==> src/rtl/systolic_pkg.sv <==
// Shared types and default sizes for the systolic array ofmap drain path.
package systolic_pkg;

    localparam int OFMAP_WIDTH_DEF = 32;
    localparam int ARRAY_WIDTH_DEF = 4;
    localparam int FIFO_DEPTH_DEF  = 4;
    localparam int CNT_WIDTH_DEF   = 16;

    typedef enum logic [1:0] {IDLE, DRAIN, FLUSH, DONE} drain_state_e;

    typedef logic signed [OFMAP_WIDTH_DEF-1:0] ofmap_row_t [ARRAY_WIDTH_DEF-1:0];

endpackage

==> src/rtl/ofmap_drain_if.sv <==
// Skewed ofmap input stream and aligned output row stream of the drain block.
interface ofmap_drain_if
    import systolic_pkg::*;
#(
    parameter int OFMAP_WIDTH = OFMAP_WIDTH_DEF,
    parameter int ARRAY_WIDTH = ARRAY_WIDTH_DEF
) ();

    logic                          in_valid;
    logic                          in_ready;
    logic signed [OFMAP_WIDTH-1:0] ofmap_in [ARRAY_WIDTH-1:0];
    logic                          out_valid;
    logic                          out_ready;
    logic signed [OFMAP_WIDTH-1:0] out_row  [ARRAY_WIDTH-1:0];

    // slave: the drain block; master: array side plus output buffer
    modport slave  (input  in_valid, ofmap_in, out_ready,
                    output in_ready, out_valid, out_row);
    modport master (output in_valid, ofmap_in, out_ready,
                    input  in_ready, out_valid, out_row);

endinterface

==> src/rtl/ofmap_drain_sync_fifo.sv <==
// Row-wide synchronous FIFO with exact full/empty and an occupancy count.
module sync_fifo #(
    parameter int DEPTH = 4,
    parameter int WIDTH = 128
) (
    input  logic                       clk,
    input  logic                       rst_n,
    input  logic                       push,
    input  logic                       pop,
    input  logic [WIDTH-1:0]           wdata,
    output logic [WIDTH-1:0]           rdata,
    output logic                       full,
    output logic                       empty,
    output logic [$clog2(DEPTH):0]     count
);

    localparam int PW = $clog2(DEPTH);
    localparam logic [PW:0] FULL_CNT = DEPTH[PW:0];

    logic [WIDTH-1:0] mem [DEPTH];
    logic [PW-1:0]    wr_ptr;
    logic [PW-1:0]    rd_ptr;
    logic             do_push;
    logic             do_pop;

    assign full    = (count == FULL_CNT);
    assign empty   = (count == '0);
    // a pop in the same cycle frees the slot a push needs when full
    assign do_push = push && (!full || pop);
    assign do_pop  = pop && !empty;
    assign rdata   = mem[rd_ptr];

    always_ff @(posedge clk) begin
        if (do_push) begin
            mem[wr_ptr] <= wdata;
        end
    end

    always_ff @(posedge clk or negedge rst_n) begin
        if (!rst_n) begin
            wr_ptr <= '0;
            rd_ptr <= '0;
            count  <= '0;
        end else begin
            if (do_push) wr_ptr <= wr_ptr + PW'(1);
            if (do_pop)  rd_ptr <= rd_ptr + PW'(1);
            case ({do_push, do_pop})
                2'b10:   count <= count + (PW+1)'(1);
                2'b01:   count <= count - (PW+1)'(1);
                default: count <= count;
            endcase
        end
    end

endmodule

==> src/rtl/ofmap_drain.sv <==
// Deskews column-skewed ofmap rows, buffers them and streams aligned rows out.
// Build option: OFMAP_RELU_EN clamps negative elements to zero before the FIFO.
module ofmap_drain
    import systolic_pkg::*;
#(
    parameter int OFMAP_WIDTH = OFMAP_WIDTH_DEF,
    parameter int ARRAY_WIDTH = ARRAY_WIDTH_DEF,
    parameter int FIFO_DEPTH  = FIFO_DEPTH_DEF,
    parameter int CNT_WIDTH   = CNT_WIDTH_DEF
) (
    input  logic                 clk,
    input  logic                 rst_n,
    input  logic                 start,
    input  logic [CNT_WIDTH-1:0] num_rows,
    output logic                 busy,
    output logic                 done,
    output logic                 overflow,
    ofmap_drain_if.slave         bus
);

    localparam int PIPE  = ARRAY_WIDTH - 1;
    localparam int CW    = $clog2(FIFO_DEPTH) + 1;
    localparam int ROW_W = OFMAP_WIDTH * ARRAY_WIDTH;

    drain_state_e state, state_nxt;

    logic [CNT_WIDTH-1:0]          num_rows_q;
    logic [CNT_WIDTH-1:0]          rows_in;
    logic [CNT_WIDTH-1:0]          rows_out;
    logic [PIPE-1:0]               vld_p;
    logic [CW-1:0]                 fifo_count;
    logic                          fifo_full;
    logic                          fifo_empty;
    logic                          in_ready;
    logic                          accept;
    logic                          pop;
    logic signed [OFMAP_WIDTH-1:0] dsk_out [ARRAY_WIDTH];
    logic signed [OFMAP_WIDTH-1:0] row_p0  [ARRAY_WIDTH];
    logic [ROW_W-1:0]              push_data;
    logic [ROW_W-1:0]              pop_data;

    function automatic int popcount(input logic [PIPE-1:0] v);
        int n;
        n = 0;
        for (int i = 0; i < PIPE; i++) begin
            n += int'(v[i]);
        end
        return n;
    endfunction

`ifdef OFMAP_RELU_EN
    function automatic logic signed [OFMAP_WIDTH-1:0] relu(input logic signed [OFMAP_WIDTH-1:0] x);
        return x[OFMAP_WIDTH-1] ? '0 : x;
    endfunction
`endif

    // The array cannot stall, so rows already in the deskew pipe reserve FIFO space.
    assign in_ready = (state == DRAIN) && (rows_in != num_rows_q) && !fifo_full &&
                      ((int'(fifo_count) + popcount(vld_p)) < FIFO_DEPTH);
    assign accept       = bus.in_valid && in_ready;
    assign pop          = bus.out_valid && bus.out_ready;
    assign bus.in_ready = in_ready;
    assign bus.out_valid = !fifo_empty;

    // Deskew stage: column j waits ARRAY_WIDTH-1-j cycles so all columns meet.
    for (genvar j = 0; j < ARRAY_WIDTH; j++) begin : g_col
        localparam int D = ARRAY_WIDTH - 1 - j;
        if (D == 0) begin : g_direct
            assign dsk_out[j] = bus.ofmap_in[j];
        end else begin : g_dly
            logic signed [OFMAP_WIDTH-1:0] dsk_p [D];
            always_ff @(posedge clk) begin
                dsk_p[0] <= bus.ofmap_in[j];
                for (int k = 1; k < D; k++) begin
                    dsk_p[k] <= dsk_p[k-1];
                end
            end
            assign dsk_out[j] = dsk_p[D-1];
        end
`ifdef OFMAP_RELU_EN
        assign row_p0[j] = relu(dsk_out[j]);
`else
        assign row_p0[j] = dsk_out[j];
`endif
    end

    always_comb begin
        push_data = '0;
        for (int j = 0; j < ARRAY_WIDTH; j++) begin
            push_data[j*OFMAP_WIDTH +: OFMAP_WIDTH] = row_p0[j];
        end
    end

    // FIFO stage: aligned rows are pushed when the delayed valid emerges.
    sync_fifo #(
        .DEPTH (FIFO_DEPTH),
        .WIDTH (ROW_W)
    ) u_fifo (
        .clk   (clk),
        .rst_n (rst_n),
        .push  (vld_p[PIPE-1]),
        .pop   (pop),
        .wdata (push_data),
        .rdata (pop_data),
        .full  (fifo_full),
        .empty (fifo_empty),
        .count (fifo_count)
    );

    always_comb begin
        bus.out_row = '{default: '0};
        for (int j = 0; j < ARRAY_WIDTH; j++) begin
            bus.out_row[j] = fifo_empty ? '0 : $signed(pop_data[j*OFMAP_WIDTH +: OFMAP_WIDTH]);
        end
    end

    always_ff @(posedge clk or negedge rst_n) begin
        if (!rst_n) begin
            num_rows_q <= '0;
            rows_in    <= '0;
            rows_out   <= '0;
            vld_p      <= '0;
            overflow   <= 1'b0;
        end else begin
            vld_p[0] <= accept;
            for (int k = 1; k < PIPE; k++) begin
                vld_p[k] <= vld_p[k-1];
            end
            if (bus.in_valid && !in_ready) overflow <= 1'b1;
            if (state == IDLE && start) begin
                num_rows_q <= num_rows;
                rows_in    <= '0;
                rows_out   <= '0;
            end else begin
                if (accept) rows_in  <= rows_in + CNT_WIDTH'(1);
                if (pop)    rows_out <= rows_out + CNT_WIDTH'(1);
            end
        end
    end

    always_ff @(posedge clk or negedge rst_n) begin
        if (!rst_n) state <= IDLE;
        else        state <= state_nxt;
    end

    always_comb begin
        state_nxt = state;
        busy      = (state != IDLE);
        done      = (state == DONE);
        case (state)
            IDLE:  if (start) state_nxt = (num_rows == '0) ? DONE : DRAIN;
            DRAIN: if (rows_in == num_rows_q) state_nxt = FLUSH;
            FLUSH: if (rows_out == num_rows_q && fifo_empty && vld_p == '0) state_nxt = DONE;
            DONE:  state_nxt = IDLE;
            default: state_nxt = IDLE;
        endcase
    end

endmodule

==> src/flat_wrapper.sv <==
// flat-port wrapper written by rule: the top's interface ports become plain ports
module ofmap_drain_flat import systolic_pkg::*;
#(
    parameter int OFMAP_WIDTH = OFMAP_WIDTH_DEF,
    parameter int ARRAY_WIDTH = ARRAY_WIDTH_DEF,
    parameter int FIFO_DEPTH  = FIFO_DEPTH_DEF,
    parameter int CNT_WIDTH   = CNT_WIDTH_DEF
)
  (clk, rst_n, start, num_rows, busy, done, overflow, bus_in_valid, bus_ofmap_in, bus_out_ready, bus_in_ready, bus_out_valid, bus_out_row);
  ofmap_drain_if #(.OFMAP_WIDTH(OFMAP_WIDTH), .ARRAY_WIDTH(ARRAY_WIDTH)) bus_i ();
  input  logic clk;
  input  logic rst_n;
  input  logic start;
  input  logic [CNT_WIDTH-1:0] num_rows;
  output logic busy;
  output logic done;
  output logic overflow;
  input wire logic [$bits(bus_i.in_valid)-1:0] bus_in_valid;
  input wire logic [$bits(bus_i.ofmap_in)-1:0] bus_ofmap_in;
  input wire logic [$bits(bus_i.out_ready)-1:0] bus_out_ready;
  output wire logic [$bits(bus_i.in_ready)-1:0] bus_in_ready;
  output wire logic [$bits(bus_i.out_valid)-1:0] bus_out_valid;
  output wire logic [$bits(bus_i.out_row)-1:0] bus_out_row;
  assign bus_i.in_valid = bus_in_valid;
  assign bus_i.ofmap_in = {>>{bus_ofmap_in}};
  assign bus_i.out_ready = bus_out_ready;
  assign bus_in_ready = bus_i.in_ready;
  assign bus_out_valid = bus_i.out_valid;
  assign bus_out_row = {>>{bus_i.out_row}};
  ofmap_drain #(.OFMAP_WIDTH(OFMAP_WIDTH), .ARRAY_WIDTH(ARRAY_WIDTH), .FIFO_DEPTH(FIFO_DEPTH), .CNT_WIDTH(CNT_WIDTH)) u_core (.clk(clk), .rst_n(rst_n), .start(start), .num_rows(num_rows), .busy(busy), .done(done), .overflow(overflow), .bus(bus_i));
endmodule
==> config.mk <==
export PLATFORM = asap7
export DESIGN_NAME = ofmap_drain_flat
export DESIGN_NICKNAME = d
export VERILOG_FILES = /design/src/rtl/systolic_pkg.sv /design/src/rtl/ofmap_drain_if.sv /design/src/rtl/ofmap_drain_sync_fifo.sv /design/src/rtl/ofmap_drain.sv /design/src/flat_wrapper.sv
export SDC_FILE = /design/constraint.sdc
export NUM_CORES = 1
export LEC_CHECK = 0
export ABC_AREA = 1
export BUFFER_PORTS_ARGS = -buffer_cell BUFx2_ASAP7_75t_R
export CAP_MARGIN = 5
export CORE_MARGIN = 1
export CORE_UTILIZATION = 54
export CORNER = TC
export CTS_CLUSTER_SIZE = 16
export DETAILED_ROUTE_END_ITERATION = 6
export PLACE_DENSITY = 0.78
export SYNTH_ARGS = -nofsm -noshare
export SYNTH_HDL_FRONTEND = slang
export SYNTH_SLANG_ARGS = --single-unit
==> constraint.sdc <==
# times in ps, capacitances in fF
create_clock -name clk -period 275 [get_ports clk]
set_input_delay 0 -clock clk [delete_from_list [all_inputs] [get_ports clk]]
set_output_delay 0 -clock clk [all_outputs]
set_load 1 [all_outputs]
==> asap7_excerpts/config.mk <==
# Excerpt of asap7/config.mk
# The design's config.mk overrides what is set with ?=.
export DONT_USE_CELLS          = *x1p*_ASAP7* *xp*_ASAP7*
export DONT_USE_CELLS          += SDF* ICG*
export IO_PLACER_H             ?= M4
export IO_PLACER_V             ?= M5
export MIN_ROUTING_LAYER       ?= M2
export MIN_CLK_ROUTING_LAYER   ?= M4
export MAX_ROUTING_LAYER       ?= M7
==> asap7_excerpts/tech.lef <==
# Excerpt of asap7/lef/asap7_tech_1x_201209.lef
LAYER M2
  TYPE ROUTING ;
  DIRECTION HORIZONTAL ;
  WIDTH 0.018 ;
  PITCH 0.045 0.036 ;
END M2
LAYER M3
  TYPE ROUTING ;
  DIRECTION VERTICAL ;
  PITCH 0.036 ;
  WIDTH 0.018 ;
END M3
LAYER M4
  TYPE ROUTING ;
  DIRECTION HORIZONTAL ;
  PITCH 0.048 ;
  WIDTH 0.024 ;
END M4
LAYER M5
  TYPE ROUTING ;
  DIRECTION VERTICAL ;
  PITCH 0.048 ;
  WIDTH 0.024 ;
END M5
LAYER M6
  TYPE ROUTING ;
  DIRECTION HORIZONTAL ;
  PITCH 0.064 ;
  WIDTH 0.032 ;
END M6
LAYER M7
  TYPE ROUTING ;
  DIRECTION VERTICAL ;
  PITCH 0.064 ;
  WIDTH 0.032 ;
  TYPE ROUTING ;
  DIRECTION VERTICAL ;
END M7
# Excerpt of asap7/lef/asap7sc7p5t_28_R_1x_220121a.lef
SITE asap7sc7p5t
  CLASS CORE ;
  SIZE 0.054 BY 0.270 ;
END asap7sc7p5t
==> asap7_excerpts/setRC.tcl <==
# Excerpt of asap7/setRC.tcl
# Resistance in kohm and capacitance in fF, per um of wire. Final timing uses extracted values instead.
set_layer_rc -layer M2 -resistance 4.62311E-02 -capacitance 1.84542E-01
set_layer_rc -layer M3 -resistance 3.63251E-02 -capacitance 1.53955E-01
set_layer_rc -layer M4 -resistance 2.03083E-02 -capacitance 1.89434E-01
set_layer_rc -layer M5 -resistance 1.93005E-02 -capacitance 1.71593E-01
set_layer_rc -layer M6 -resistance 1.18619E-02 -capacitance 1.76146E-01
set_layer_rc -layer M7 -resistance 1.25311E-02 -capacitance 1.47030E-01
set_wire_rc -signal -resistance 3.23151E-02 -capacitance 1.73323E-01
set_wire_rc -clock -resistance 5.13971E-02 -capacitance 1.44549E-01
==> asap7_excerpts/cells.lib <==
/* Excerpt of the cell library that the flow read, with its values unchanged. Cells: for some kinds
   of gate, the type with the most total area after synthesis. It also covers part of the worst
   setup path after layout. Some of that path's arcs have their delay table, in full. The other
   tables are samples, cut to their first index points. Units and nominal conditions, the same in
   each file, are given once. Other cells, attributes and tables are omitted. */
/* asap7/lib/NLDM/asap7sc7p5t_INVBUF_RVT_TT_nldm_220122.lib.gz */
library (asap7sc7p5t_INVBUF_RVT_TT_nldm_211120) {
  delay_model : table_lookup;
  capacitive_load_unit (1,ff);
  leakage_power_unit : "1pW";
  time_unit : "1ps";
  voltage_unit : "1V";
  input_threshold_pct_fall : 50;
  input_threshold_pct_rise : 50;
  nom_temperature : 25;
  nom_voltage : 0.7;
  output_threshold_pct_fall : 50;
  output_threshold_pct_rise : 50;
  slew_lower_threshold_pct_fall : 10;
  slew_lower_threshold_pct_rise : 10;
  slew_upper_threshold_pct_fall : 90;
  slew_upper_threshold_pct_rise : 90;
  operating_conditions (PVT_0P7V_25C) {
    process : 1;
    temperature : 25;
    voltage : 0.7;
  }
  lu_table_template (delay_template_7x7_x1) {
    variable_1 : input_net_transition;
    variable_2 : total_output_net_capacitance;
  }
  cell (BUFx6f_ASAP7_75t_R) {
    area : 0.1458;
    pin (Y) {
      direction : output;
      function : "A";
      timing () {
        related_pin : "A";
        timing_sense : positive_unate;
        timing_type : combinational;
        cell_rise (delay_template_7x7_x1) {
          index_1 ("5, 10, 20, 40, 80, 160, 320");
          index_2 ("2.88, 5.76, 11.52, 23.04, 46.08, 92.16, 184.32");
          values ( \
            "14.6889, 17.1104, 21.3629, 29.3102, 44.8283, 75.684, 137.297", \
            "16.4199, 18.8364, 23.095, 31.0416, 46.5694, 77.4367, 139.047", \
            "19.7255, 22.1322, 26.3731, 34.3126, 49.7557, 80.5637, 142.182", \
            "24.7103, 27.1907, 31.4782, 39.4574, 54.9336, 85.8037, 147.427", \
            "31.5073, 34.1041, 38.4662, 46.4557, 61.9693, 92.7839, 154.335", \
            "40.4254, 43.3018, 47.886, 55.9021, 71.342, 102.21, 164.215", \
            "51.7087, 55.0676, 60.1395, 68.4044, 83.7605, 114.497, 176.085" \
          );
        }
      }
    }
    pin (A) {
      direction : input;
      capacitance : 1.20287;
    }
  }
}
/* asap7/lib/NLDM/asap7sc7p5t_OA_RVT_TT_nldm_211120.lib.gz */
library (asap7sc7p5t_OA_RVT_TT_nldm_211120) {
  cell (OA21x2_ASAP7_75t_R) {
    area : 0.10206;
    leakage_power () {
      value : 177.822;
    }
    pin (Y) {
      direction : output;
      function : "(A1 * B) + (A2 * B)";
    }
    pin (A1) {
      direction : input;
      capacitance : 0.554684;
    }
    pin (A2) {
      direction : input;
      capacitance : 0.584891;
    }
    pin (B) {
      direction : input;
      capacitance : 0.572654;
    }
  }
}
/* asap7/lib/NLDM/asap7sc7p5t_SEQ_RVT_TT_nldm_220123.lib */
library (asap7sc7p5t_SEQ_RVT_TT_nldm_220123) {
  lu_table_template (delay_template_7x7) {
    variable_1 : input_net_transition;
    variable_2 : total_output_net_capacitance;
  }
  power_lut_template (passive_power_template_7x1) {
    variable_1 : input_transition_time;
  }
  cell (DFFASRHQNx1_ASAP7_75t_R) {
    area : 0.37908;
    pin (QN) {
      direction : output;
      function : "IQN";
      timing () {
        related_pin : "CLK";
        timing_sense : non_unate;
        timing_type : rising_edge;
        cell_rise (delay_template_7x7) {
          index_1 ("5, 10, 20, 40, 80, 160, 320");
          index_2 ("0.72, 1.44, 2.88, 5.76, 11.52, 23.04, 46.08");
          values ( \
            "51.286, 56.4726, 65.0016, 79.1087, 103.387, 149.391, 240.437", \
            "53.0107, 58.1956, 66.7304, 80.8384, 105.117, 151.12, 242.151", \
            "56.3661, 61.5683, 70.0939, 84.197, 108.496, 154.343, 245.679", \
            "61.9452, 67.1315, 75.668, 89.7751, 114.05, 160.054, 251.087", \
            "69.8395, 75.034, 83.5705, 97.6775, 121.97, 167.944, 259.157", \
            "80.5917, 85.7686, 94.3048, 108.414, 132.658, 178.637, 269.669", \
            "94.6007, 99.7828, 108.309, 122.414, 146.703, 192.672, 283.54" \
          );
        }
      }
    }
    pin (CLK) {
      direction : input;
      capacitance : 0.462899;
    }
    pin (D) {
      direction : input;
      capacitance : 0.561679;
    }
    pin (RESETN) {
      direction : input;
      capacitance : 0.73979;
    }
    pin (SETN) {
      direction : input;
      capacitance : 1.07945;
    }
    ff (IQN,IQNN) {
      clear : "!SETN";
      clocked_on : "CLK";
      next_state : "!D";
      preset : "!RESETN";
    }
  }
  cell (DFFHQNx1_ASAP7_75t_R) {
    area : 0.2916;
    leakage_power () {
      value : 229.737;
    }
    pin (QN) {
      direction : output;
      function : "IQN";
    }
    pin (CLK) {
      direction : input;
      capacitance : 0.474736;
      internal_power () {
        when : "(!D * !QN)";
        fall_power (passive_power_template_7x1) {
          index_1 ("5, 10, 20");
          values ( \
            "0.573837, 0.570405, 0.564506" \
          );
        }
      }
    }
    pin (D) {
      direction : input;
      capacitance : 0.558822;
    }
    ff (IQN,IQNN) {
      clocked_on : "CLK";
      next_state : "!D";
    }
  }
}
/* asap7/lib/NLDM/asap7sc7p5t_SIMPLE_RVT_TT_nldm_211120.lib.gz */
library (asap7sc7p5t_SIMPLE_RVT_TT_nldm_211120) {
  cell (NAND2x1_ASAP7_75t_R) {
    area : 0.08748;
    leakage_power () {
      value : 91.2355;
    }
    pin (Y) {
      direction : output;
      function : "(!A) + (!B)";
    }
    pin (A) {
      direction : input;
      capacitance : 0.990183;
    }
    pin (B) {
      direction : input;
      capacitance : 0.990331;
    }
  }
}
---- Word level (Yosys, flattened, before mapping) ----
Memories as Yosys holds them, arrays and structs flattened.
Cells that the tools add are included.
W data, S select, Z words.
operators by class
  reduce and logical (&&, ||, !) cells .... 24
  mux-type cells .......................... 16
  eq/ne operators ......................... 12
  add/subtract/negate cells ............... 9
  magnitude comparators ................... 1
operator list
  cell                     number
  $mux W32                 4
  $mux W16                 4
  $add A16 B1 Y16 const B  2
  $add A32 B2 Y32          1
  $add A4 B32 Y32          1
  $eq A16 B16 Y1           2
  $lt A32 B4 Y1 const B    1
  $logic_not A16 Y1        1
  $ne A16 B16 Y1           1
  $logic_and A1 B1 Y1      11
  $mux W2                  4
  $pmux W2 S4              1
  $reduce_bool A2 Y1       4
  $eq A2 B2 Y1 const B     3
  $logic_not A3 Y1         2
  $pmux W3 S2              1
  $add A2 B1 Y2 const B    2
  $eq A2 B1 Y1 const B     2
  $ne A2 B2 Y1 const B     2
  $add A3 B1 Y3 const B    1
  $eq A3 B3 Y1 const B     1
  $logic_not A1 Y1         3
  $reduce_and A3 Y1        1
  $sub A3 B1 Y3 const B    1
  other kinds (5)          6
word-level totals
  input bits .............................. 149
  memory bits (writable) .................. 704
  logic and storage cells ................. 75
  memories ................................ 4
  flip-flop bits (word level) ............. 61
memories
  memory                       words  width  rd ports  clocked after Yosys merged registers in  write ports  RTL line                     source
  u_core.u_fifo.mem            4      128    1         0                                        1            ofmap_drain_sync_fifo.sv:20  logic [WIDTH-1:0] mem [DEPTH];
  u_core.g_col[0].g_dly.dsk_p  3      32     3         0                                        3            ofmap_drain.sv:71            logic signed [OFMAP_WIDTH-1:0] dsk_p [D];
  u_core.g_col[1].g_dly.dsk_p  2      32     2         0                                        2            ofmap_drain.sv:71
  u_core.g_col[2].g_dly.dsk_p  1      32     1         0                                        1            ofmap_drain.sv:71

---- Depth between registers and ports, before layout ----
  depth after elaboration ................. 8
  depth in mapped cells ................... 10
  depth with buffers taken out ............ 10

---- By module ----
From an unflattened synthesis, not the netlist that was laid out.
second synthesis, totals
  cell total of the unflattened synthesis .. 3340
  area total of the unflattened synthesis .. 458.162 um2
by module, submodules not included
  module       times used  area an instance (um2)  cells an instance  sequential area each (um2)
  sync_fifo    1           325.732                 2424               151.953
  ofmap_drain  1           132.430                 916                76.458

---- Worst setup path after synthesis ----
OpenSTA, ideal clock, no wires.
  kind .................................... flip-flop to flip-flop
  from .................................... reg u_core.u_fifo.count[1]
  to ...................................... reg u_core.rows_in[13]
  buffers on the path ..................... 1
  clock period less this slack ............ 293.2 ps
  data arrival time ....................... 264.9 ps
  slack ................................... -18.2 ps
  stages on the path, launching flop included .. 10
  setup time .............................. 28.2 ps
  cells stage by stage .................... DFFASRHQNx1 NAND2x2 INVx1 OR3x1 NAND2x1 NOR2x1 NAND3x1 NAND2x2 BUFx6f OAI21x1
between the ends
  word-level cells in the longest chain between the ends .. 6
  elaborated cells on any way between the ends .. 8
RTL lines
  what                                                     RTL line                     source
  start: declaration                                       ofmap_drain_sync_fifo.sv:14  output logic [$clog2(DEPTH):0] count
  start signal: assignment                                 ofmap_drain_sync_fifo.sv:48  2'b10: count <= count + (PW+1)'(1);
  start signal: assignment                                 ofmap_drain_sync_fifo.sv:49  2'b01: count <= count - (PW+1)'(1);
  start signal: assignment                                 ofmap_drain_sync_fifo.sv:50  default: count <= count;
  branches (longest 3 deep; another with $add A4 B32 Y32)  n/a
  $logic_and A1 B1 Y1 (*)                                  ofmap_drain.sv:58            assign in_ready = (state == DRAIN) && (rows_in != num_rows_q) && !fifo_full &&
  $logic_and A1 B1 Y1 (*)                                  ofmap_drain.sv:60            assign accept = bus.in_valid && in_ready;
  $reduce_bool A2 Y1 (no line) (*)                         n/a
  end signal: assignment                                   ofmap_drain.sv:135           if (accept) rows_in <= rows_in + CNT_WIDTH'(1);
  end: declaration                                         ofmap_drain.sv:28            logic [CNT_WIDTH-1:0] rows_in;
Every way passes the cells marked *.
A chain may end at the register's enable or synchronous reset.

---- Worst setup path after layout ----
  from .................................... reg u_core.u_fifo.rd_ptr[1]
  to ...................................... out bus_out_row[72]
between the ends
  word-level cells in the longest chain between the ends .. 2
RTL lines
  what                      RTL line                     source
  start: declaration        ofmap_drain_sync_fifo.sv:22  logic [PW-1:0] rd_ptr;
  start signal: assignment  ofmap_drain_sync_fifo.sv:46  if (do_pop) rd_ptr <= rd_ptr + PW'(1);
  $mem_v2 Z4 W128           n/a
  $mux W32                  ofmap_drain.sv:113           bus.out_row[j] = fifo_empty ? '0 : $signed(pop_data[j*OFMAP_WIDTH +: OFMAP_WIDTH]);
  end: declaration          flat_wrapper.sv:23           output wire logic [$bits(bus_i.out_row)-1:0] bus_out_row;
No other way between the ends.

---- The excerpt's cells in the synthesized netlist ----
instances and area
  cell type         number  total area (um2)
  DFFHQNx1          704     205.286
  OA21x2            518     52.867
  NAND2x1           554     48.464
  DFFASRHQNx1       61      23.124
  BUFx6f            9       1.312
  other types (29)  1359    119.906
  all cells         3205    450.959

---- Worst setup path after layout, arc by arc ----
With extracted wires. A load is pins plus wire; the timer also models wire resistance, so a delay can differ from the table's value at that load.
launch
  kind .................................... flip-flop to output port
  clock arrival at the launching flip-flop .. 104.4 ps
arc by arc
  cell type    pins       transitions   wire delay to the input (ps)  slew at the input (ps)  output load (fF)  cell delay (ps)  arrival at the output (ps)
  DFFASRHQNx1  CLK -> QN  rise -> rise  0.0                           15.3                    1.26              58.6             163.1
  BUFx6f       A -> Y     rise -> rise  0.1                           24.3                    11.42             27.1             190.2
  INVx8        A -> Y     rise -> fall  0.6                           22.0                    31.02             17.6             208.4
  BUFx12f      A -> Y     fall -> fall  3.6                           37.2                    40.21             29.4             241.4
  AO21x1       A1 -> Y    fall -> fall  24.2                          81.2                    1.01              38.9             304.5
  AO21x1       B -> Y     fall -> fall  0.1                           13.5                    1.15              24.7             329.3
  AOI21x1      A2 -> Y    fall -> rise  0.1                           13.2                    0.91              13.2             342.6
  BUFx2        A -> Y     rise -> rise  0.1                           17.3                    1.83              22.1             364.8
at the end point
  data arrival time ....................... 365.2 ps
  data required time ...................... 275.0 ps
  slack ................................... -90.2 ps

==> results.md <==
- Clk pin slew, worst setup/hold paths: about 15 ps
- Placed cell areas: ~500 um2
- Max Root-Sink Buffers: 3
- DRT iter0 DRCs: approximately 570
- Final Skew: about 13 ps
- Crit path launch type: register
- Critical path peak fanout: 53
- Drt total wl: about 12 mm
- Leakage power: between 500 and 600 nW
- WL M3: between 6 and 7 mm
- Synth cell types: 34
- WL M2: around 3.8 mm
- DRC: 0
- Critical Path RT: roughly 280 ps
- Antenna Cells: 0
- Hold Crit Depth: 7
- Final std cells w/o fill: between 4,000 and 5,000
- Die area: ~950 um2
- Cell Rows: 106
- Synth Register Bits: approximately 770
- Placed insts: approximately 3,800
- Slew Viols, Final: 0
- Vias per inst: approximately 7.1
- FF-to-FF End: u_core.u_fifo.mem[2][115]$_DFFE_PP_
- Pre-Repair DR Iteration Count: 4
- Hold wc startpoint: bus_ofmap_in[75]
- Initial core utilization: 0.546
- Setup WS pre-CTS: -30.7 ps
- R2R setup slack: -46 ps
- Violated checks: negative setup slack
- Design Area, Final: between 600 and 700 um2
- Routability cong.: 0.558
- Critical path arrival: 365 ps
- Vias in the first global route: around 32,000
- Pwr Total: roughly 17 mW
- Global-route wire length before repair: between 15 and 20 mm
- Final Cycle Share: 1.33
- M4 Wirelength: ~1.2 mm
- Rel. slew slack: 0.644
- Total GRT Usage: 0.133
- Clock Tree Root: BUFx8
- Post-layout nets: 4,773
- Share of cells above drive strength 1: 0.530
- Slew @ Worst Pin: about 110 ps
- Grt total ovfl: 0
- Latest clock arrival within the worst-skew pair: between 100 and 150 ps
- Critical path class: register to output port
- Fin crit period: 365 ps
- Fin. Hold Viols: 0
- Die Wd: 30.9 um
- FF-to-FF path depth: 9
- Final WS setup: -90.2 ps
- Critical Path End Type: output port
- Clk sink count: between 700 and 800
- Core box area: just over 800 um2
- Area growth, synth to finish: 34.6%
- Unrepaired setup endpoints after global routing: true
- Wire length per cell: about 2.4 um
- YS warnings: 2
- Hold path endpoint: u_core.g_col[2].g_dly.dsk_p[0][11]$_DFF_P_
- Synth Instances: ~3,200
- Final setup viols: 662
- Worst Hold Class: input pin to register
- Post-detail-place hpwl: between 5 and 6 mm
- Top Ports: about 280
- I/O Buffers: 281
- Start of the worst register-to-register path: u_core.u_fifo.count[0]$_DFFE_PN0P_
- Antenna Nets Post-Route: 0
- CTS tree: done
- Post-synthesis area per instance: approximately 0.14 um2
- Via count: roughly 35,000
- Power Density: around 28,000 nW/um2
- VDD IR-drop max: about 9.7 mV
- H-Tree Level Count: 2
- Max Fclk: approximately 2.7 GHz
- Inserted Clock Buffers: 53
- Post-synthesis sequential area ratio: 0.506
- Max Cap Viol: 0
- Area of the mapped netlist: roughly 450 um2
- Die H: between 30 and 40 um
- Largest net degree at the start of global routing: 65
- Status: finished, violations left
## sequential cells by signal, summed over array words and instances (netlist names), 2 cells and up
| signal | cells |
|---|---|
| u_core.u_fifo.wr_ptr | 2 |
| u_core.vld_p | 3 |
| u_core.g_col.g_dly.dsk_p | 192 |
| u_core.state | 2 |
| u_core.u_fifo.count | 3 |
| u_core.rows_out | 16 |
| u_core.num_rows_q | 16 |
| u_core.rows_in | 16 |
| u_core.u_fifo.mem | 512 |
| u_core.u_fifo.rd_ptr | 2 |
## worst max path at each step
| stage | startpoint | to | slack [ps] | cells past startpoint |
|---|---|---|---|---|
| 6_report | u_core.u_fifo.rd_ptr[1]$_DFFE_PN0P_ | bus_out_row[72] | -90 | 7 |
| 3_5_place_dp | u_core.u_fifo.count[1]$_DFFE_PN0P_ | u_core.u_fifo.mem[3][77]$_DFFE_PP_ | -31 | 9 |
| 3_3_place_gp | u_core.u_fifo.count[1]$_DFFE_PN0P_ | u_core.u_fifo.mem[2][52]$_DFFE_PP_ | -26 | 9 |
| 2_1_floorplan | u_core.u_fifo.count[1]$_DFFE_PN0P_ | u_core.rows_in[13]$_DFFE_PN0P_ | -14 | 9 |
| 4_1_cts | u_core.u_fifo.rd_ptr[1]$_DFFE_PN0P_ | bus_out_row[37] | -75 | 8 |
| 5_1_grt | u_core.u_fifo.rd_ptr[1]$_DFFE_PN0P_ | bus_out_row[50] | -98 | 7 |
## layout make-up
| class | count | area [um2] |
|---|---|---|
| multi-input combinational | 1974 | 207 |
| clock inverter | 2 | 0.816 |
| fill | 3083 | 218 |
| tap | 266 | 7.76 |
| tie | 61 | 2.67 |
| inverter | 239 | 10.8 |
| clock buffer | 64 | 17.4 |
| sequential | 765 | 228 |
| timing repair buffer | 1530 | 133 |
## cell usage after synthesis
master,number,area share
TIEHIx1,1,0.000097
AO21x2,1,0.00023
INVx2,3,0.00039
NAND2x2,15,0.0048
XNOR2x2,22,0.0078
OAI22x1,1,0.00032
OR3x1,5,0.00097
DFFHQNx1,704,0.46
OA211x2,1,0.00026
BUFx2,148,0.024
NOR3x2,1,0.00065
OR2x2,1,0.00019
AO21x1,532,0.10
INVx1,236,0.023
BUFx6f,9,0.0029
AND2x2,7,0.0014
NAND3x1,8,0.0028
AND3x1,15,0.0029
BUFx4f,48,0.012
NOR2x1,72,0.014
NAND2x1,554,0.11
NOR2x2,4,0.0013
OAI21x1,26,0.0067
DFFASRHQNx1,61,0.051
BUFx3,20,0.0039
AND4x1,2,0.00045
OR4x1,3,0.00068
AOI21x1,138,0.036
XNOR2x1,5,0.0019
BUFx12f,1,0.00058
OA21x2,518,0.12
NOR3x1,3,0.0011
AOI211x1,2,0.00078
XOR2x2,38,0.014
## where the power goes
group          switching, mW  total, mW  leakage, nW  internal, mW
registers              0.973       6.26          168          5.28
clock network           1.17       2.51         27.7          1.33
logic                   3.50       8.30          365          4.80
total                   5.64       17.1          561          11.4
## routing by layer
metal | global-route usage | vias up | part of all wire
M7 | 0.000637 | - | 0
M1 | - | 13200 | -
M3 | 0.296 | 2437 | 0.53
M2 | 0.291 | 18700 | 0.33
M4 | 0.0266 | 349 | 0.10
M6 | 0 | 0 | 0
M5 | 0.0277 | 0 | 0.034
## through the flow
stage                     TNS (ps)  utilization  hold WS [ps]
after floorplan              -6173            -         -21.2
after global placement       -9020        0.609          5.59
after detailed placement    -10290        0.609          5.70
after CTS                   -21495        0.718         -71.6
after global routing        -30921        0.735       -0.0331
final                       -23203        0.735          5.54
## what timing repair did
item                                    4_1_cts  5_1_grt
cloned                                       19        8
endpoints found under the hold margin       343      111
endpoints found under the setup margin      655      668
hold buffers                                791      158
gates resized for setup                     162       43
setup buffers                                51        1
pin swaps                                    49       17
## placed cells by master (no fill, tap or decap), types with 3 or more instances in the layout
master and instances:
BUFx12f 43, BUFx6f 90, AO21x1 532, NOR3x1 3
BUFx3 218, NOR2x2 5, OAI21x1 26, XNOR2x2 22
DFFHQNx1 704, BUFx24 3, OA21x2 518, TIEHIx1 61
NAND2x2 259, AOI21x1 138, XOR2x2 38, NAND3x1 8
BUFx4f 6, BUFx2 1169, BUFx8 7, AND3x1 15
NAND2x1 310, XNOR2x1 5, NOR2x1 71, INVx1 232
DFFASRHQNx1 61, AND2x2 7, OR3x1 5, INVx2 3
OR4x1 3, BUFx16f 54
## worst max-delay path: stages, from the launching register on
cell,delay (ps)
DFFASRHQNx1,59
BUFx6f,27
INVx8,18
BUFx12f,29
AO21x1,39
AO21x1,25
AOI21x1,13
BUFx2,22
## cells by family after synthesis
group | share of synthesized area
AO/OA/AOI/OAI | 0.264
other | 0.0000970
XOR/XNOR | 0.0233
AND/OR/NAND/NOR | 0.139
buffers and inverters | 0.0670
flip-flops | 0.506
(Power assumes the default switching activity.)
